**src/rtl/dmem_pkg.sv**
```systemverilog
// Shared types and constants for the data-memory arbiter.
// Port ids double as the round-robin history bit.
package dmem_pkg;

  typedef enum logic [1:0] {
    ST_IDLE,
    ST_ACCESS,
    ST_RESP
  } state_e;

  localparam logic PORT_P  = 1'b0;
  localparam logic PORT_D  = 1'b1;
  localparam int   LAT_MAX = 7;
  localparam int   CNT_W   = 3;

endpackage

```
**src/rtl/dmem_rr_pick.sv**
```systemverilog
// Two-way round-robin chooser: a lone requester wins, contention goes to
// the port that was not granted last.
module dmem_rr_pick
  import dmem_pkg::*;
(
  input  logic p_req,
  input  logic d_req,
  input  logic last_gnt,
  output logic grant_valid,
  output logic grant_id
);

  always_comb begin
    grant_valid = p_req | d_req;
    if (p_req & d_req) grant_id = ~last_gnt;
    else if (d_req)    grant_id = PORT_D;
    else               grant_id = PORT_P;
  end

endmodule

```
**src/rtl/dmem_arbiter.sv**
```systemverilog
// Shares the single-port data memory between the pipeline (P) and the
// loader/debug port (D) with fixed-latency IDLE -> ACCESS -> RESP transactions.
module dmem_arbiter
  import dmem_pkg::*;
#(
  parameter int LAT = 1
) (
  input  logic       clock,
  input  logic       reset_n,
  input  logic       p_req,
  input  logic       p_we,
  input  logic [7:0] p_addr,
  input  logic [7:0] p_wdata,
  output logic       p_ack,
  output logic [7:0] p_rdata,
  output logic       stall,
  input  logic       d_req,
  input  logic       d_we,
  input  logic [7:0] d_addr,
  input  logic [7:0] d_wdata,
  output logic       d_ack,
  output logic [7:0] d_rdata,
  output logic       m_en,
  output logic       m_we,
  output logic [7:0] m_addr,
  output logic [7:0] m_wdata,
  input  logic [7:0] m_rdata
);

  localparam logic [CNT_W-1:0] CNT_LOAD = CNT_W'(LAT - 1);

  state_e           state_q;
  logic [CNT_W-1:0] cnt_q;
  logic             last_gnt_q;
  logic             gnt_q;
  logic             m_en_q, m_we_q;
  logic [7:0]       m_addr_q, m_wdata_q;
  logic             p_ack_q, d_ack_q;
  logic [7:0]       p_rdata_q, d_rdata_q;

  logic             grant_valid, grant_id;
  logic             sel_we_d;
  logic [7:0]       sel_addr_d, sel_wdata_d;

  dmem_rr_pick u_pick (
    .p_req       (p_req),
    .d_req       (d_req),
    .last_gnt    (last_gnt_q),
    .grant_valid (grant_valid),
    .grant_id    (grant_id)
  );

  always_comb begin
    sel_we_d    = p_we;
    sel_addr_d  = p_addr;
    sel_wdata_d = p_wdata;
    if (grant_id == PORT_D) begin
      sel_we_d    = d_we;
      sel_addr_d  = d_addr;
      sel_wdata_d = d_wdata;
    end
  end

  always_ff @(posedge clock or negedge reset_n) begin
    if (!reset_n) begin
      state_q    <= ST_IDLE;
      cnt_q      <= '0;
      last_gnt_q <= PORT_D;
      gnt_q      <= PORT_P;
      m_en_q     <= 1'b0;
      m_we_q     <= 1'b0;
      m_addr_q   <= '0;
      m_wdata_q  <= '0;
      p_ack_q    <= 1'b0;
      d_ack_q    <= 1'b0;
      p_rdata_q  <= '0;
      d_rdata_q  <= '0;
    end else begin
      p_ack_q <= 1'b0;
      d_ack_q <= 1'b0;
      case (state_q)
        ST_IDLE: begin
          if (grant_valid) begin
            gnt_q      <= grant_id;
            last_gnt_q <= grant_id;
            m_en_q     <= 1'b1;
            m_we_q     <= sel_we_d;
            m_addr_q   <= sel_addr_d;
            m_wdata_q  <= sel_wdata_d;
            cnt_q      <= CNT_LOAD;
            state_q    <= ST_ACCESS;
          end
        end
        ST_ACCESS: begin
          if (cnt_q != '0) begin
            cnt_q <= cnt_q - 1'b1;
          end else begin
            // Last access cycle: memory data is valid now, ack shows next cycle.
            m_en_q <= 1'b0;
            if (!m_we_q) begin
              if (gnt_q == PORT_P) p_rdata_q <= m_rdata;
              else                 d_rdata_q <= m_rdata;
            end
            if (gnt_q == PORT_P) p_ack_q <= 1'b1;
            else                 d_ack_q <= 1'b1;
            state_q <= ST_RESP;
          end
        end
        ST_RESP: state_q <= ST_IDLE;
        default: state_q <= ST_IDLE;
      endcase
    end
  end

  assign p_ack   = p_ack_q;
  assign d_ack   = d_ack_q;
  assign p_rdata = p_rdata_q;
  assign d_rdata = d_rdata_q;
  assign m_en    = m_en_q;
  assign m_we    = m_we_q;
  assign m_addr  = m_addr_q;
  assign m_wdata = m_wdata_q;
  assign stall   = p_req & ~p_ack_q;

endmodule

```
**config.mk**
```make
export PLATFORM = ihp-sg13g2
export DESIGN_NAME = dmem_arbiter
export DESIGN_NICKNAME = d
export VERILOG_FILES = /design/src/rtl/dmem_pkg.sv /design/src/rtl/dmem_rr_pick.sv /design/src/rtl/dmem_arbiter.sv
export SDC_FILE = /design/constraint.sdc
export NUM_CORES = 1
export LEC_CHECK = 0
export BUFFER_PORTS_ARGS = -buffer_cell sg13g2_buf_2
export CELL_PAD_IN_SITES_DETAIL_PLACEMENT = 0
export CELL_PAD_IN_SITES_GLOBAL_PLACEMENT = 1
export CORE_MARGIN = 24
export CORE_UTILIZATION = 43
export CTS_CLUSTER_SIZE = 5
export DETAILED_ROUTE_END_ITERATION = 7
export PLACE_DENSITY = 0.92
export SLEW_MARGIN = 20
export SYNTH_ARGS = -nofsm -noshare
export SYNTH_HDL_FRONTEND = slang
export SYNTH_HIERARCHICAL = 1
export SYNTH_SLANG_ARGS = --single-unit
```
**constraint.sdc**
```tcl
create_clock -name clock -period 1.85 [get_ports clock]
set_input_delay 0.37 -clock clock [delete_from_list [all_inputs] [get_ports clock]]
set_output_delay 0.37 -clock clock [all_outputs]
set_load 0.005 [all_outputs]
```
==> results_tabular.tex, run 1 <==
\begin{tabular}{lr}
\hline
Metric & Value \\
\hline
\multicolumn{2}{l}{\textbf{Die}} \\
Initial core utilization & 0.4619 \\
Die Wd & 137.1 µm \\
Core area & $\sim$0.0074 mm² \\
IO Count & 83 \\
Site Rows & 22 \\
Die boundary height & about 140 µm \\
Well-Tap Cells & 0 \\
Die ar. & roughly 0.019 mm² \\
\multicolumn{2}{l}{\textbf{Clock tree}} \\
Clock latency reported for the late side of the worst-skew pair & between 0.2 and 0.25 ns \\
Number of sinks driven by the clock tree & 43 \\
H-tree levels & 3 \\
Setup repair bufs after CTS & 0 \\
Clock transition at the register clock pins on the worst setup and hold paths after CTS & about 0.040 ns \\
Inserted Clock Buffers & 9 \\
Count of hold buffers inserted by post-cts repair & 0 \\
Clock tree from TritonCTS & done \\
Number of buffers between clock root and the deepest sink & 2 \\
Post-cts gate resize count & 0 \\
Root buffer selected by CTS & sg13g2\_buf\_4 \\
\multicolumn{2}{l}{\textbf{Drt}} \\
Post-route ant nets & 0 \\
Detailed-routing iteration count for the pre-antenna-repair pass & 4 \\
Drc violations & 0 \\
Detailed Route Iter0 Violations & 54 \\
Total number of vias & between 1k and 1.5k \\
DRT Wirelength & approximately 7000 µm \\
Routed wire length per instance & roughly 30 µm \\
Vias/cell & approximately 5.5 \\
\multicolumn{2}{l}{\textbf{Global routing}} \\
Number of antenna violations at the first check in global routing & 0 \\
Metal4 track utilization from global routing & 0 \\
Global-route wire length before repair & $\sim$11000 µm \\
Metal2 GRT Util & 0.1029 \\
Global-route total usage across every layer & 0.05162 \\
Pin count of the biggest net entering global routing & 9 \\
Grt Metal3 use & 0.1028 \\
Global routing's busiest layer & Metal2 \\
Total global routing overflow & 0 \\
Via count of the first global-routing pass & $\sim$1.5k \\
\multicolumn{2}{l}{\textbf{Cells and area}} \\
Layout Utilization & 0.5912 \\
Total Nets Final & about 280 \\
Layout-stage area growth over the synthesis result & 27.98\% \\
\# diodes & 0 \\
Proportion of layout cells with a drive suffix above 1 & 0.3933 \\
Leading cell type in the layout, fill and taps excluded & sg13g2\_buf\_2 \\
Cell area after layout & between 0.004 and 0.005 mm² \\
Leading cell types in the layout, fill and taps excluded & 84 x sg13g2\_buf\_2, 53 x sg13g2\_mux2\_1, 43 x sg13g2\_dfrbpq\_1 \\
\multicolumn{2}{l}{\textbf{Critical path}} \\
Required time at the worst-slack endpoint & 1.96 ns \\
Crit path DAT & $\sim$1.3 ns \\
Type of destination of the critical path & flop \\
Worst-path maximum fanout & 8 \\
Startpoint types & flop \\
Type of the worst setup path & reg2reg \\
\multicolumn{2}{l}{\textbf{STA}} \\
RSZ-0062 raised after global routing & false \\
Slack of the critical path & 0.6304 ns \\
Number of max-fanout violations in the final report & 0 \\
Slew of the pin with the lowest slew margin & roughly 0.52 ns \\
Clk\_skew & 0.005397 ns \\
Max Freq & around 820 MHz \\
Final Hold Viols & 0 \\
Number of endpoints failing setup at the final stage & 0 \\
Period minus WS final & around 1.2 ns \\
Worst slew margin relative to its limit & 0.7909 \\
Share of the clock period used by the worst path after layout & 0.6593 \\
Setup Total Neg Slack & 0 ns \\
Number of pins exceeding their max-slew limit in the final report & 0 \\
\multicolumn{2}{l}{\textbf{Yosys}} \\
Yosys warning count & 4 \\
Mean cell area of the mapped netlist & 25.08 µm² \\
Area of the mapped netlist & 0.003411 mm² \\
Count of cell types in the netlist & 19 \\
Synthesized flop and latch total & 43 \\
Gate Count Post-Synth & $\sim$140 \\
Net count after synthesis & 182 \\
Sequential share of the synthesized area & 0.6176 \\
\multicolumn{2}{l}{\textbf{Power}} \\
Static leakage & 217.9 nW \\
Pwr/cell area & 761.3 mW/mm² \\
Worst supply voltage drop on vdd & around 0.0046 V \\
\multicolumn{2}{l}{\textbf{Placed design}} \\
Detailed placer's ending HPWL & 5842 µm \\
RePlAce Congestion & $\sim$0.56 \\
Port bufs & 82 \\
Area after detailed placement & roughly 0.0042 mm² \\
Post-placement setup slack & between 0.4 and 0.5 ns \\
\multicolumn{2}{l}{\textbf{Run status}} \\
Result of the run & finished, final reports clean \\
\multicolumn{2}{l}{\textbf{Min path}} \\
Type of the most critical hold path & reg2reg \\
\multicolumn{2}{l}{\textbf{Job}} \\
Count of max-cap constraint violations & 0 \\
\hline
\end{tabular}
-- cells in the mapped netlist --
cell type	count	share of area
sg13g2_mux2_1	53	0.28
sg13g2_dfrbpq_1	43	0.62
sg13g2_inv_1	8	0.013
sg13g2_o21ai_1	5	0.013
sg13g2_buf_1	4	0.0085
sg13g2_nor2_1	4	0.0085
sg13g2_a21oi_1	3	0.0080
sg13g2_nor2b_1	3	0.0080
sg13g2_and2_1	2	0.0053
sg13g2_nor3_1	2	0.0053
sg13g2_a21o_1	1	0.0037
sg13g2_and3_1	1	0.0037
sg13g2_buf_2	1	0.0027
sg13g2_nand2_1	1	0.0021
sg13g2_nand2b_1	1	0.0027
sg13g2_nand4_1	1	0.0032
sg13g2_nor4_2	1	0.0064
sg13g2_or2_1	1	0.0027
sg13g2_or3_1	1	0.0037
-- cell families (layout without fill, tap and decap cells) --
family / after synthesis / count (layout) / synth area share
AOI/OAI and AO/OA: 9 / 9 / 0.02500
buffers and inverters: 13 / 116 / 0.02394
DFF: 43 / 43 / 0.6176
muxes: 53 / 53 / 0.2819
and+or+nand+nor: 18 / 18 / 0.05160
-- per-layer routing --
| metal | vias up | wire length, µm | share of wire |
|---|---|---|---|
| Metal2 | 588 | 3044 | 0.43 |
| Metal3 | 4 | 3918 | 0.56 |
| Metal4 | 0 | 42 | 0.0060 |
| Metal5 | - | 0 | 0 |
| Metal1 | 720 | - | - |
-- critical path, cell delays in order (launching register included) --
cell	delay (ns)
sg13g2_dfrbpq_1	0.22
sg13g2_or3_1	0.20
sg13g2_nor4_2	0.42
sg13g2_mux2_1	0.26
-- power by group --
part | switching, W | total, W | internal, W
clock | 0.000200 | 0.000387 | 0.000187
combinational | 0.000340 | 0.000934 | 0.000594
sequential | 0.000155 | 0.00200 | 0.00185
total | 0.000696 | 0.00332 | 0.00263
-- state kept, by name, indices dropped and copies added, names as in the netlist, 2 cells and up --
| register | flops |
|---|---|
| d_rdata | 8 |
| state_q | 2 |
| m_addr | 8 |
| m_wdata | 8 |
| p_rdata | 8 |
| cnt_q | 3 |
-- metrics by stage --
step	hold slack [ns]	cells	power [W]
final	0.3019	239	0.003323
after global routing	0.3168	239	0.003509
after CTS	0.3034	239	0.003364
after detailed placement	0.2903	225	0.002975
after global placement	0.2904	225	0.002959
after floorplan	0.2720	136	0.002494
-- worst paths after layout --
kind                            slack (ns)         end     start  depth (start not counted)
worst max-delay path                  0.63  p_rdata[0]  cnt_q[0]                          3
worst min-delay path                  0.30    cnt_q[2]  cnt_q[2]                          2
worst max register to register        0.63  p_rdata[0]  cnt_q[0]                          3
worst min register to register        0.30    cnt_q[2]  cnt_q[2]                          2
max in group asynchronous             1.00   m_addr[4]   reset_n                          3
min in group asynchronous             0.35  state_q[0]   reset_n                          1
-- cell type report --
class / instances / area, µm²
Clock buffer: 9 / 130.6
Clock inverter: 5 / 27.22
Fill cell: 377 / 3019
Inverter: 8 / 43.55
Multi-Input combinational cell: 80 / 1223
Sequential cell: 43 / 2107
Timing Repair Buffer: 94 / 834.6
Note: power is estimated with default switching activity, not from simulation.
==> run 2, diff against run 1 <==
--- a/config.mk
+++ b/config.mk
@@ -5,14 +5,15 @@
 export SDC_FILE = /design/constraint.sdc
 export NUM_CORES = 1
 export LEC_CHECK = 0
+export ABC_AREA = 1
 export BUFFER_PORTS_ARGS = -buffer_cell sg13g2_buf_2
 export CELL_PAD_IN_SITES_DETAIL_PLACEMENT = 0
 export CELL_PAD_IN_SITES_GLOBAL_PLACEMENT = 1
 export CORE_MARGIN = 24
-export CORE_UTILIZATION = 43
+export CORE_UTILIZATION = 38
 export CTS_CLUSTER_SIZE = 5
 export DETAILED_ROUTE_END_ITERATION = 7
-export PLACE_DENSITY = 0.92
+export PLACE_DENSITY = 0.87
 export SLEW_MARGIN = 20
 export SYNTH_ARGS = -nofsm -noshare
 export SYNTH_HDL_FRONTEND = slang
==> constraint.sdc (replaced) <==
create_clock -name clock -period 1.2 [get_ports clock]
set_input_delay 0.24 -clock clock [delete_from_list [all_inputs] [get_ports clock]]
set_output_delay 0.24 -clock clock [all_outputs]
set_load 0.005 [all_outputs]
==> results_tabular.tex, run 2 <==
\begin{tabular}{lr}
\hline
Metric & Value \\
\hline
\multicolumn{2}{l}{\textbf{Critical path}} \\
Worst-path maximum fanout & 8 (unchanged) \\
Type of destination of the critical path & flop (unchanged) \\
Worst R2R Start & cnt\_q[0] (unchanged) \\
Register-to-register setup slack & 0.21 ns (was 0.63 ns) \\
Startpoint types & flop (unchanged) \\
Type of the worst setup path & reg2reg (unchanged) \\
Crit path DAT & 1.10 ns (was 1.33 ns) \\
Required time at the worst-slack endpoint & 1.31 ns (was 1.96 ns) \\
R2R depth & 6 (was 3) \\
Destination of the worst register-to-register timing path & p\_rdata[2] (was p\_rdata[0]) \\
\multicolumn{2}{l}{\textbf{Yosys}} \\
Net count after synthesis & 250 (was 182) \\
Synth area leaders & sg13g2\_dfrbpq\_1 61\%, sg13g2\_nand2\_1 18\%, sg13g2\_nand3\_1 9.4\%, sg13g2\_buf\_8 1.4\%, sg13g2\_buf\_4 1.3\% (was sg13g2\_dfrbpq\_1 62\%, sg13g2\_mux2\_1 28\%, sg13g2\_o21ai\_1 1.3\%, sg13g2\_inv\_1 1.3\%, sg13g2\_buf\_1 0.85\%) \\
Synth area leader & sg13g2\_dfrbpq\_1 (unchanged) \\
Area of the mapped netlist & 0.003460 mm² (was 0.003411 mm²) \\
Yosys warning count & 4 (unchanged) \\
Synthesized flop and latch total & 43 (unchanged) \\
Mean cell area of the mapped netlist & 16.96 µm² (was 25.08 µm²) \\
Top post-synthesis cells by count & 85 x sg13g2\_nand2\_1, 43 x sg13g2\_dfrbpq\_1, 36 x sg13g2\_nand3\_1 (was 53 x sg13g2\_mux2\_1, 43 x sg13g2\_dfrbpq\_1, 8 x sg13g2\_inv\_1) \\
Portion of synthesized cell area occupied by the leading cell type & 0.6088 (was 0.6176) \\
Gate Count Post-Synth & 204 (was 136) \\
Count of cell types in the netlist & 20 (was 19) \\
Most frequently used cell type in the post-synthesis netlist & sg13g2\_nand2\_1 (was sg13g2\_mux2\_1) \\
Sequential share of the synthesized area & 0.6088 (was 0.6176) \\
Top flip-flop cell by instance count after synthesis & sg13g2\_dfrbpq\_1 (unchanged) \\
\multicolumn{2}{l}{\textbf{Drt}} \\
Vias/cell & 5.134 (was 5.490) \\
Metal2 Routed Length & 4707 µm (was 3044 µm) \\
Post-route ant nets & 0 (unchanged) \\
Detailed Route Iter0 Violations & 75 (was 54) \\
Routed wire length per instance & 25.20 µm (was 29.31 µm) \\
Wire length on Metal3 & 3149 µm (was 3918 µm) \\
DRT Wirelength & 7889 µm (was 7004 µm) \\
Drc violations & 0 (unchanged) \\
Metal4 wire length & 31 µm (was 42 µm) \\
Detailed-routing iteration count for the pre-antenna-repair pass & 4 (unchanged) \\
Total number of vias & 1607 (was 1312) \\
\multicolumn{2}{l}{\textbf{Global routing}} \\
Global-route wire length before repair & 11530 µm (was 10530 µm) \\
Global-route total usage across every layer & 0.05391 (was 0.05162) \\
Number of antenna violations at the first check in global routing & 0 (unchanged) \\
Pin count of the biggest net entering global routing & 9 (unchanged) \\
Total global routing overflow & 0 (unchanged) \\
Via count of the first global-routing pass & 1739 (was 1541) \\
\multicolumn{2}{l}{\textbf{Clock tree}} \\
Number of buffers between clock root and the deepest sink & 2 (unchanged) \\
Clock tree from TritonCTS & done (unchanged) \\
Count of hold buffers inserted by post-cts repair & 0 (unchanged) \\
Clock latency reported for the late side of the worst-skew pair & 0.23 ns (about the same) \\
Number of sinks driven by the clock tree & 43 (unchanged) \\
Root buffer selected by CTS & sg13g2\_buf\_4 (unchanged) \\
Setup repair bufs after CTS & 0 (unchanged) \\
Clock transition at the register clock pins on the worst setup and hold paths after CTS & 0.04 ns (about the same) \\
Post-cts gate resize count & 0 (unchanged) \\
Inserted Clock Buffers & 9 (unchanged) \\
H-tree levels & 3 (unchanged) \\
\multicolumn{2}{l}{\textbf{Die}} \\
Die Wd & 143.4 µm (was 137.1 µm) \\
Core area & 0.008622 mm² (was 0.007385 mm²) \\
Well-Tap Cells & 0 (unchanged) \\
Die boundary height & 143.4 µm (was 137.1 µm) \\
Initial core utilization & 0.4013 (was 0.4619) \\
Die ar. & 0.02057 mm² (was 0.01879 mm²) \\
Site Rows & 24 (was 22) \\
IO Count & 83 (unchanged) \\
\multicolumn{2}{l}{\textbf{Power}} \\
Internal power & 0.003803 W (was 0.002628 W) \\
Fraction of power consumed by combinational cells & 0.283 (was 0.281) \\
Sequential Power Share & 0.600 (was 0.602) \\
Static leakage & 282.9 nW (was 217.9 nW) \\
Pwr/cell area & 1153 mW/mm² (was 761.3 mW/mm²) \\
Net load switching power & 0.001288 W (was 0.0006955 W) \\
Switching part of the total & 0.2530 (was 0.2093) \\
Share of total power in the clock network & 0.117 (was 0.116) \\
Worst supply voltage drop on vdd & 0.01929 V (was 0.004561 V) \\
\multicolumn{2}{l}{\textbf{Cells and area}} \\
Total Nets Final & 356 (was 282) \\
Leading cell types in the layout, fill and taps excluded & 86 x sg13g2\_buf\_2, 85 x sg13g2\_nand2\_1, 43 x sg13g2\_dfrbpq\_1 (was 84 x sg13g2\_buf\_2, 53 x sg13g2\_mux2\_1, 43 x sg13g2\_dfrbpq\_1) \\
Leading cell type in the layout, fill and taps excluded & sg13g2\_buf\_2 (unchanged) \\
Layout Utilization & 0.5120 (was 0.5912) \\
\# diodes & 0 (unchanged) \\
Proportion of layout cells with a drive suffix above 1 & 0.3419 (was 0.3933) \\
Layout-stage area growth over the synthesis result & 27.58\% (was 27.98\%) \\
\multicolumn{2}{l}{\textbf{Min path}} \\
Hold path cells & 3 (was 2) \\
Type of the most critical hold path & in2reg (was reg2reg) \\
Worst hold start & p\_addr[3] (was cnt\_q[2]) \\
End of the worst hold path & m\_addr[3] (was cnt\_q[2]) \\
\multicolumn{2}{l}{\textbf{STA}} \\
Number of pins exceeding their max-slew limit in the final report & 0 (unchanged) \\
Worst slew margin relative to its limit & 0.9140 (was 0.7909) \\
Setup Total Neg Slack & 0 ns (unchanged) \\
Slew of the pin with the lowest slew margin & 0.2155 ns (was 0.5244 ns) \\
Final Hold Viols & 0 (unchanged) \\
RSZ-0062 raised after global routing & false (unchanged) \\
Period minus WS final & 0.9902 ns (was 1.220 ns) \\
Number of max-fanout violations in the final report & 0 (unchanged) \\
Max Freq & 1010 MHz (was 819.9 MHz) \\
Share of the clock period used by the worst path after layout & 0.8252 (was 0.6593) \\
Clk\_skew & 0.003263 ns (was 0.005397 ns) \\
Number of endpoints failing setup at the final stage & 0 (unchanged) \\
\multicolumn{2}{l}{\textbf{Placed design}} \\
RePlAce Congestion & 0.5229 (was 0.5619) \\
Detailed placer's ending HPWL & 6484 µm (was 5842 µm) \\
Port bufs & 82 (unchanged) \\
\multicolumn{2}{l}{\textbf{Job}} \\
Count of max-cap constraint violations & 0 (unchanged) \\
\multicolumn{2}{l}{\textbf{Run status}} \\
Result of the run & finished, final reports clean (unchanged) \\
\hline
\end{tabular}
run 2: changes by cell type in the layout (fill, tap and decap cells not counted), moves of 3 or more:
cell	before	now
sg13g2_nand3_1	0	36
sg13g2_nand2_1	1	85
sg13g2_mux2_1	53	0
sg13g2_buf_1	10	17
sg13g2_nor2_1	4	0
sg13g2_nor2_2	0	3
run 2: worst max-delay path by stage:
stage	start	to	slack, ns	depth (start not counted)
floorplan	p_req	m_addr[0]	0.30	8
detailed placement	p_req	m_addr[0]	0.06	7
finish	cnt_q[0]	p_rdata[2]	0.21	6
global placement	p_req	m_wdata[3]	0.09	7
CTS	cnt_q[0]	p_rdata[2]	0.19	7
global route	cnt_q[0]	p_rdata[2]	0.08	7
run 2: power groups by stage:
stage / sequential [W] / combinational, W / clock (W)
6_report: 0.00306 / 0.00144 / 0.000596
5_1_grt: 0.00311 / 0.00163 / 0.000678
4_1_cts: 0.00306 / 0.00148 / 0.000618
3_5_place_dp: 0.00309 / 0.00147 / 0
3_3_place_gp: 0.00307 / 0.00145 / 0
2_1_floorplan: 0.00307 / 0.000744 / 0
run 2: area by class of cell:
class / instances / area [µm²]
inverters: 10 / 61.69
fillers: 521 / 4208
clock buffers: 9 / 130.6
flip-flops and latches: 43 / 2107
multi-input cells: 142 / 1170
clock inverters: 5 / 27.22
repair buffers: 104 / 918.1
run 2: cell families (layout without fill, tap and decap cells):
family	Yosys count	count (layout)	synth area share
AOI/OAI and AO/OA	8	8	0.02255
xor gates and xnor gates	1	1	0.004195
buffers and inverters	19	128	0.05296
DFF	43	43	0.6088
and+or+nand+nor	133	133	0.3115
run 2: per-stage QoR:
| stage | setup slack, ns | std cells | cell area (µm²) | hold WS [ns] | total power [W] |
|---|---|---|---|---|---|
| floorplan | 0.2957 | 204 | 3460 | 0.2726 | 0.003812 |
| global placement | 0.08566 | 299 | 4257 | 0.2733 | 0.004519 |
| detailed placement | 0.06422 | 299 | 4257 | 0.2751 | 0.004559 |
| CTS | 0.1924 | 313 | 4414 | 0.1784 | 0.005159 |
| global route | 0.08309 | 313 | 4414 | 0.1696 | 0.005421 |
| finish | 0.2098 | 313 | 4414 | 0.1868 | 0.005092 |
run 2: critical path, cell delays in order (launching register included):
cell             delay (ns)
sg13g2_dfrbpq_1        0.22
sg13g2_nor2_2          0.10
sg13g2_nand2_2         0.09
sg13g2_nor3_2          0.09
sg13g2_buf_1           0.17
sg13g2_nand3_1         0.13
sg13g2_nand2_1         0.06
run 2: routing by layer:
metal	up-vias	GRT usage	share of wire
Metal4	0	0	0.0039
Metal1	900	-	-
Metal3	9	0.07769	0.40
Metal5	-	0	0
Metal2	698	0.1462	0.60
==> run 3, diff against run 2 <==
--- a/config.mk
+++ b/config.mk
@@ -10,10 +10,10 @@
 export CELL_PAD_IN_SITES_DETAIL_PLACEMENT = 0
 export CELL_PAD_IN_SITES_GLOBAL_PLACEMENT = 1
 export CORE_MARGIN = 24
-export CORE_UTILIZATION = 38
+export CORE_UTILIZATION = 34
 export CTS_CLUSTER_SIZE = 5
 export DETAILED_ROUTE_END_ITERATION = 7
-export PLACE_DENSITY = 0.87
+export PLACE_DENSITY = 0.82
 export SLEW_MARGIN = 20
 export SYNTH_ARGS = -nofsm -noshare
 export SYNTH_HDL_FRONTEND = slang
==> constraint.sdc (replaced) <==
create_clock -name clock -period 0.9 [get_ports clock]
set_input_delay 0.18 -clock clock [delete_from_list [all_inputs] [get_ports clock]]
set_output_delay 0.18 -clock clock [all_outputs]
set_load 0.005 [all_outputs]
==> results_tabular.tex, run 3 (synthesized netlist as in run 2, its figures left out) <==
\begin{tabular}{lr}
\hline
Metric & Value \\
\hline
\multicolumn{2}{l}{\textbf{Cells and area}} \\
Proportion of layout cells with a drive suffix above 1 & 0.4316 (was 0.3419) \\
Layout Utilization & 0.4797 (was 0.5120) \\
Total Nets Final & 372 (was 356) \\
Layout-stage area growth over the synthesis result & 37.34\% (was 27.58\%) \\
Leading cell types in the layout, fill and taps excluded & 90 x sg13g2\_buf\_2, 70 x sg13g2\_nand2\_1, 42 x sg13g2\_dfrbpq\_1 (was 86 x sg13g2\_buf\_2, 85 x sg13g2\_nand2\_1, 43 x sg13g2\_dfrbpq\_1) \\
Leading cell type in the layout, fill and taps excluded & sg13g2\_buf\_2 (unchanged) \\
\# diodes & 0 (unchanged) \\
\multicolumn{2}{l}{\textbf{Critical path}} \\
Required time at the worst-slack endpoint & 1.01 ns (was 1.31 ns) \\
Cells along the critical path & inv\_1, nand3\_1, buf\_4, buf\_2, nor2b\_2, inv\_1, a21oi\_1 (was nor2\_2, nand2\_2, nor3\_2, buf\_1, nand3\_1, nand2\_1) \\
Type of destination of the critical path & flop (unchanged) \\
Family with the most delay on the worst path & buffers and inverters (was simple AND/OR/NAND/NOR gates) \\
Most common cell on crit path & sg13g2\_inv\_1 \\
Critical-path cell with the highest stage delay & sg13g2\_dfrbpq\_1 (unchanged) \\
Type of the worst setup path & reg2reg (unchanged) \\
Worst-path maximum fanout & 5 (was 8) \\
WP buf/inv & 4 (was 1) \\
Crit path DAT & 0.97 ns (was 1.10 ns) \\
Startpoint types & flop (unchanged) \\
Maximum single-stage delay on the critical path & 0.19 ns (was 0.22 ns) \\
\multicolumn{2}{l}{\textbf{STA}} \\
Clk\_skew & 0.004692 ns (was 0.003263 ns) \\
RSZ-0062 raised after global routing & true (was false) \\
Number of max-fanout violations in the final report & 0 (unchanged) \\
Final Hold Viols & 0 (unchanged) \\
Period minus WS final & 0.8624 ns (was 0.9902 ns) \\
Slew of the pin with the lowest slew margin & 0.2165 ns (was 0.2155 ns) \\
Number of pins exceeding their max-slew limit in the final report & 0 (unchanged) \\
Worst hold-check slack & 0.1314 ns (was 0.1868 ns) \\
Max Freq & 1160 MHz (was 1010 MHz) \\
Worst slew margin relative to its limit & 0.9136 (was 0.9140) \\
Share of the clock period used by the worst path after layout & 0.9582 (was 0.8252) \\
Slack of the critical path & 0.03763 ns (was 0.2098 ns) \\
Number of endpoints failing setup at the final stage & 0 (unchanged) \\
\multicolumn{2}{l}{\textbf{Die}} \\
Core area & 0.009907 mm² (was 0.008622 mm²) \\
Die ar. & 0.02217 mm² (was 0.02057 mm²) \\
IO Count & 83 (unchanged) \\
Initial core utilization & 0.3493 (was 0.4013) \\
Die Wd & 148.9 µm (was 143.4 µm) \\
Die boundary height & 148.9 µm (was 143.4 µm) \\
Site Rows & 26 (was 24) \\
Well-Tap Cells & 0 (unchanged) \\
\multicolumn{2}{l}{\textbf{Clock tree}} \\
Count of hold buffers inserted by post-cts repair & 0 (unchanged) \\
Root buffer selected by CTS & sg13g2\_buf\_4 (unchanged) \\
Inserted Clock Buffers & 9 (unchanged) \\
Number of sinks driven by the clock tree & 43 (unchanged) \\
Clock transition at the register clock pins on the worst setup and hold paths after CTS & 0.04 ns (about the same) \\
H-tree levels & 3 (unchanged) \\
Clock latency reported for the late side of the worst-skew pair & 0.23 ns (about the same) \\
Clock tree from TritonCTS & done (unchanged) \\
Number of buffers between clock root and the deepest sink & 2 (unchanged) \\
\multicolumn{2}{l}{\textbf{Global routing}} \\
Global-route total usage across every layer & 0.05193 (was 0.05391) \\
Global-route wire length before repair & 12200 µm (was 11530 µm) \\
Total global routing overflow & 0 (unchanged) \\
Pin count of the biggest net entering global routing & 9 (unchanged) \\
Number of antenna violations at the first check in global routing & 0 (unchanged) \\
Via count of the first global-routing pass & 1854 (was 1739) \\
\multicolumn{2}{l}{\textbf{Drt}} \\
Drc violations & 0 (unchanged) \\
DRT Wirelength & 8232 µm (was 7889 µm) \\
Vias/cell & 5.231 (was 5.134) \\
Routed wire length per instance & 25.02 µm (was 25.20 µm) \\
Post-route ant nets & 0 (unchanged) \\
Detailed Route Iter0 Violations & 71 (was 75) \\
Total number of vias & 1721 (was 1607) \\
Detailed-routing iteration count for the pre-antenna-repair pass & 4 (unchanged) \\
\multicolumn{2}{l}{\textbf{Placed design}} \\
RePlAce Congestion & 0.5421 (was 0.5229) \\
Port bufs & 82 (unchanged) \\
Detailed placer's ending HPWL & 6694 µm (was 6484 µm) \\
Post-placement setup slack & -0.1832 ns (was 0.06422 ns) \\
\multicolumn{2}{l}{\textbf{Power}} \\
Static leakage & 348.4 nW (was 282.9 nW) \\
Worst supply voltage drop on vdd & 0.01508 V (was 0.01929 V) \\
Pwr/cell area & 1523 mW/mm² (was 1153 mW/mm²) \\
\multicolumn{2}{l}{\textbf{Job}} \\
Count of max-cap constraint violations & 0 (unchanged) \\
\multicolumn{2}{l}{\textbf{Run status}} \\
Result of the run & finished, final reports clean (unchanged) \\
\multicolumn{2}{l}{\textbf{Min path}} \\
Type of the most critical hold path & in2reg (unchanged) \\
\hline
\end{tabular}
## run 3: cell count changes in the layout (fill, tap and decap cells not counted), moves of 2 or more
cell	change
sg13g2_buf_8	+7
sg13g2_nor2b_2	+2
sg13g2_buf_2	+4
sg13g2_nor2b_1	-2
sg13g2_nand2_2	+15
sg13g2_nand2_1	-15
sg13g2_buf_4	+4
## run 3: where the power goes
group,internal (W),switching [W]
Combinational,0.00120,0.00114
Clock,0.000384,0.000426
Sequential,0.00380,0.000283
Total,0.00539,0.00185
## run 3: layout make-up
class	instances	area [µm²]
timing repair buffer	120	1185
inverter	10	63.50
clock buffer	9	130.6
fill	610	5155
clock inverter	5	27.22
multi-input combinational	142	1237
sequential	43	2108
## run 3: per-layer routing
metal | GRT usage | wire length, µm
Metal2 | 0.1449 | 4933
Metal4 | 0 | 120
Metal3 | 0.07157 | 3179
Metal5 | 0 | 0
## run 3: final timing paths
path	from	to	slack [ns]	cells after the start
setup / recovery	state_q[0]	cnt_q[2]	0.04	7
hold / removal	m_rdata[7]	d_rdata[7]	0.13	3
setup reg to reg	state_q[0]	cnt_q[2]	0.04	7
hold reg to reg	d_rdata[7]	d_rdata[7]	0.29	2
max in group asynchronous	reset_n	d_rdata[6]	0.43	2
min in group asynchronous	reset_n	d_rdata[7]	0.18	1
## run 3: worst min-delay path: stages
cell and delay (ns):
sg13g2_buf_2 0.06, sg13g2_nand3_1 0.04, sg13g2_nand2_1 0.04
## run 3: through the flow
stage | cells | instance area, µm² | power (W) | TNS (ns)
2_1_floorplan | 204 | 3460 | 0.005083 | 0
3_3_place_gp | 308 | 4413 | 0.006185 | -1.948
3_5_place_dp | 308 | 4413 | 0.006236 | -3.038
4_1_cts | 323 | 4600 | 0.007104 | 0
5_1_grt | 329 | 4752 | 0.007711 | -0.5821
6_report | 329 | 4752 | 0.007236 | 0
## run 3: repair_timing
action / in CTS / in global routing
gates resized for setup: 4 / 27
setup endpoints to repair: 17 / 36
pin swaps: 1 / 7
setup buffers: 1 / 6
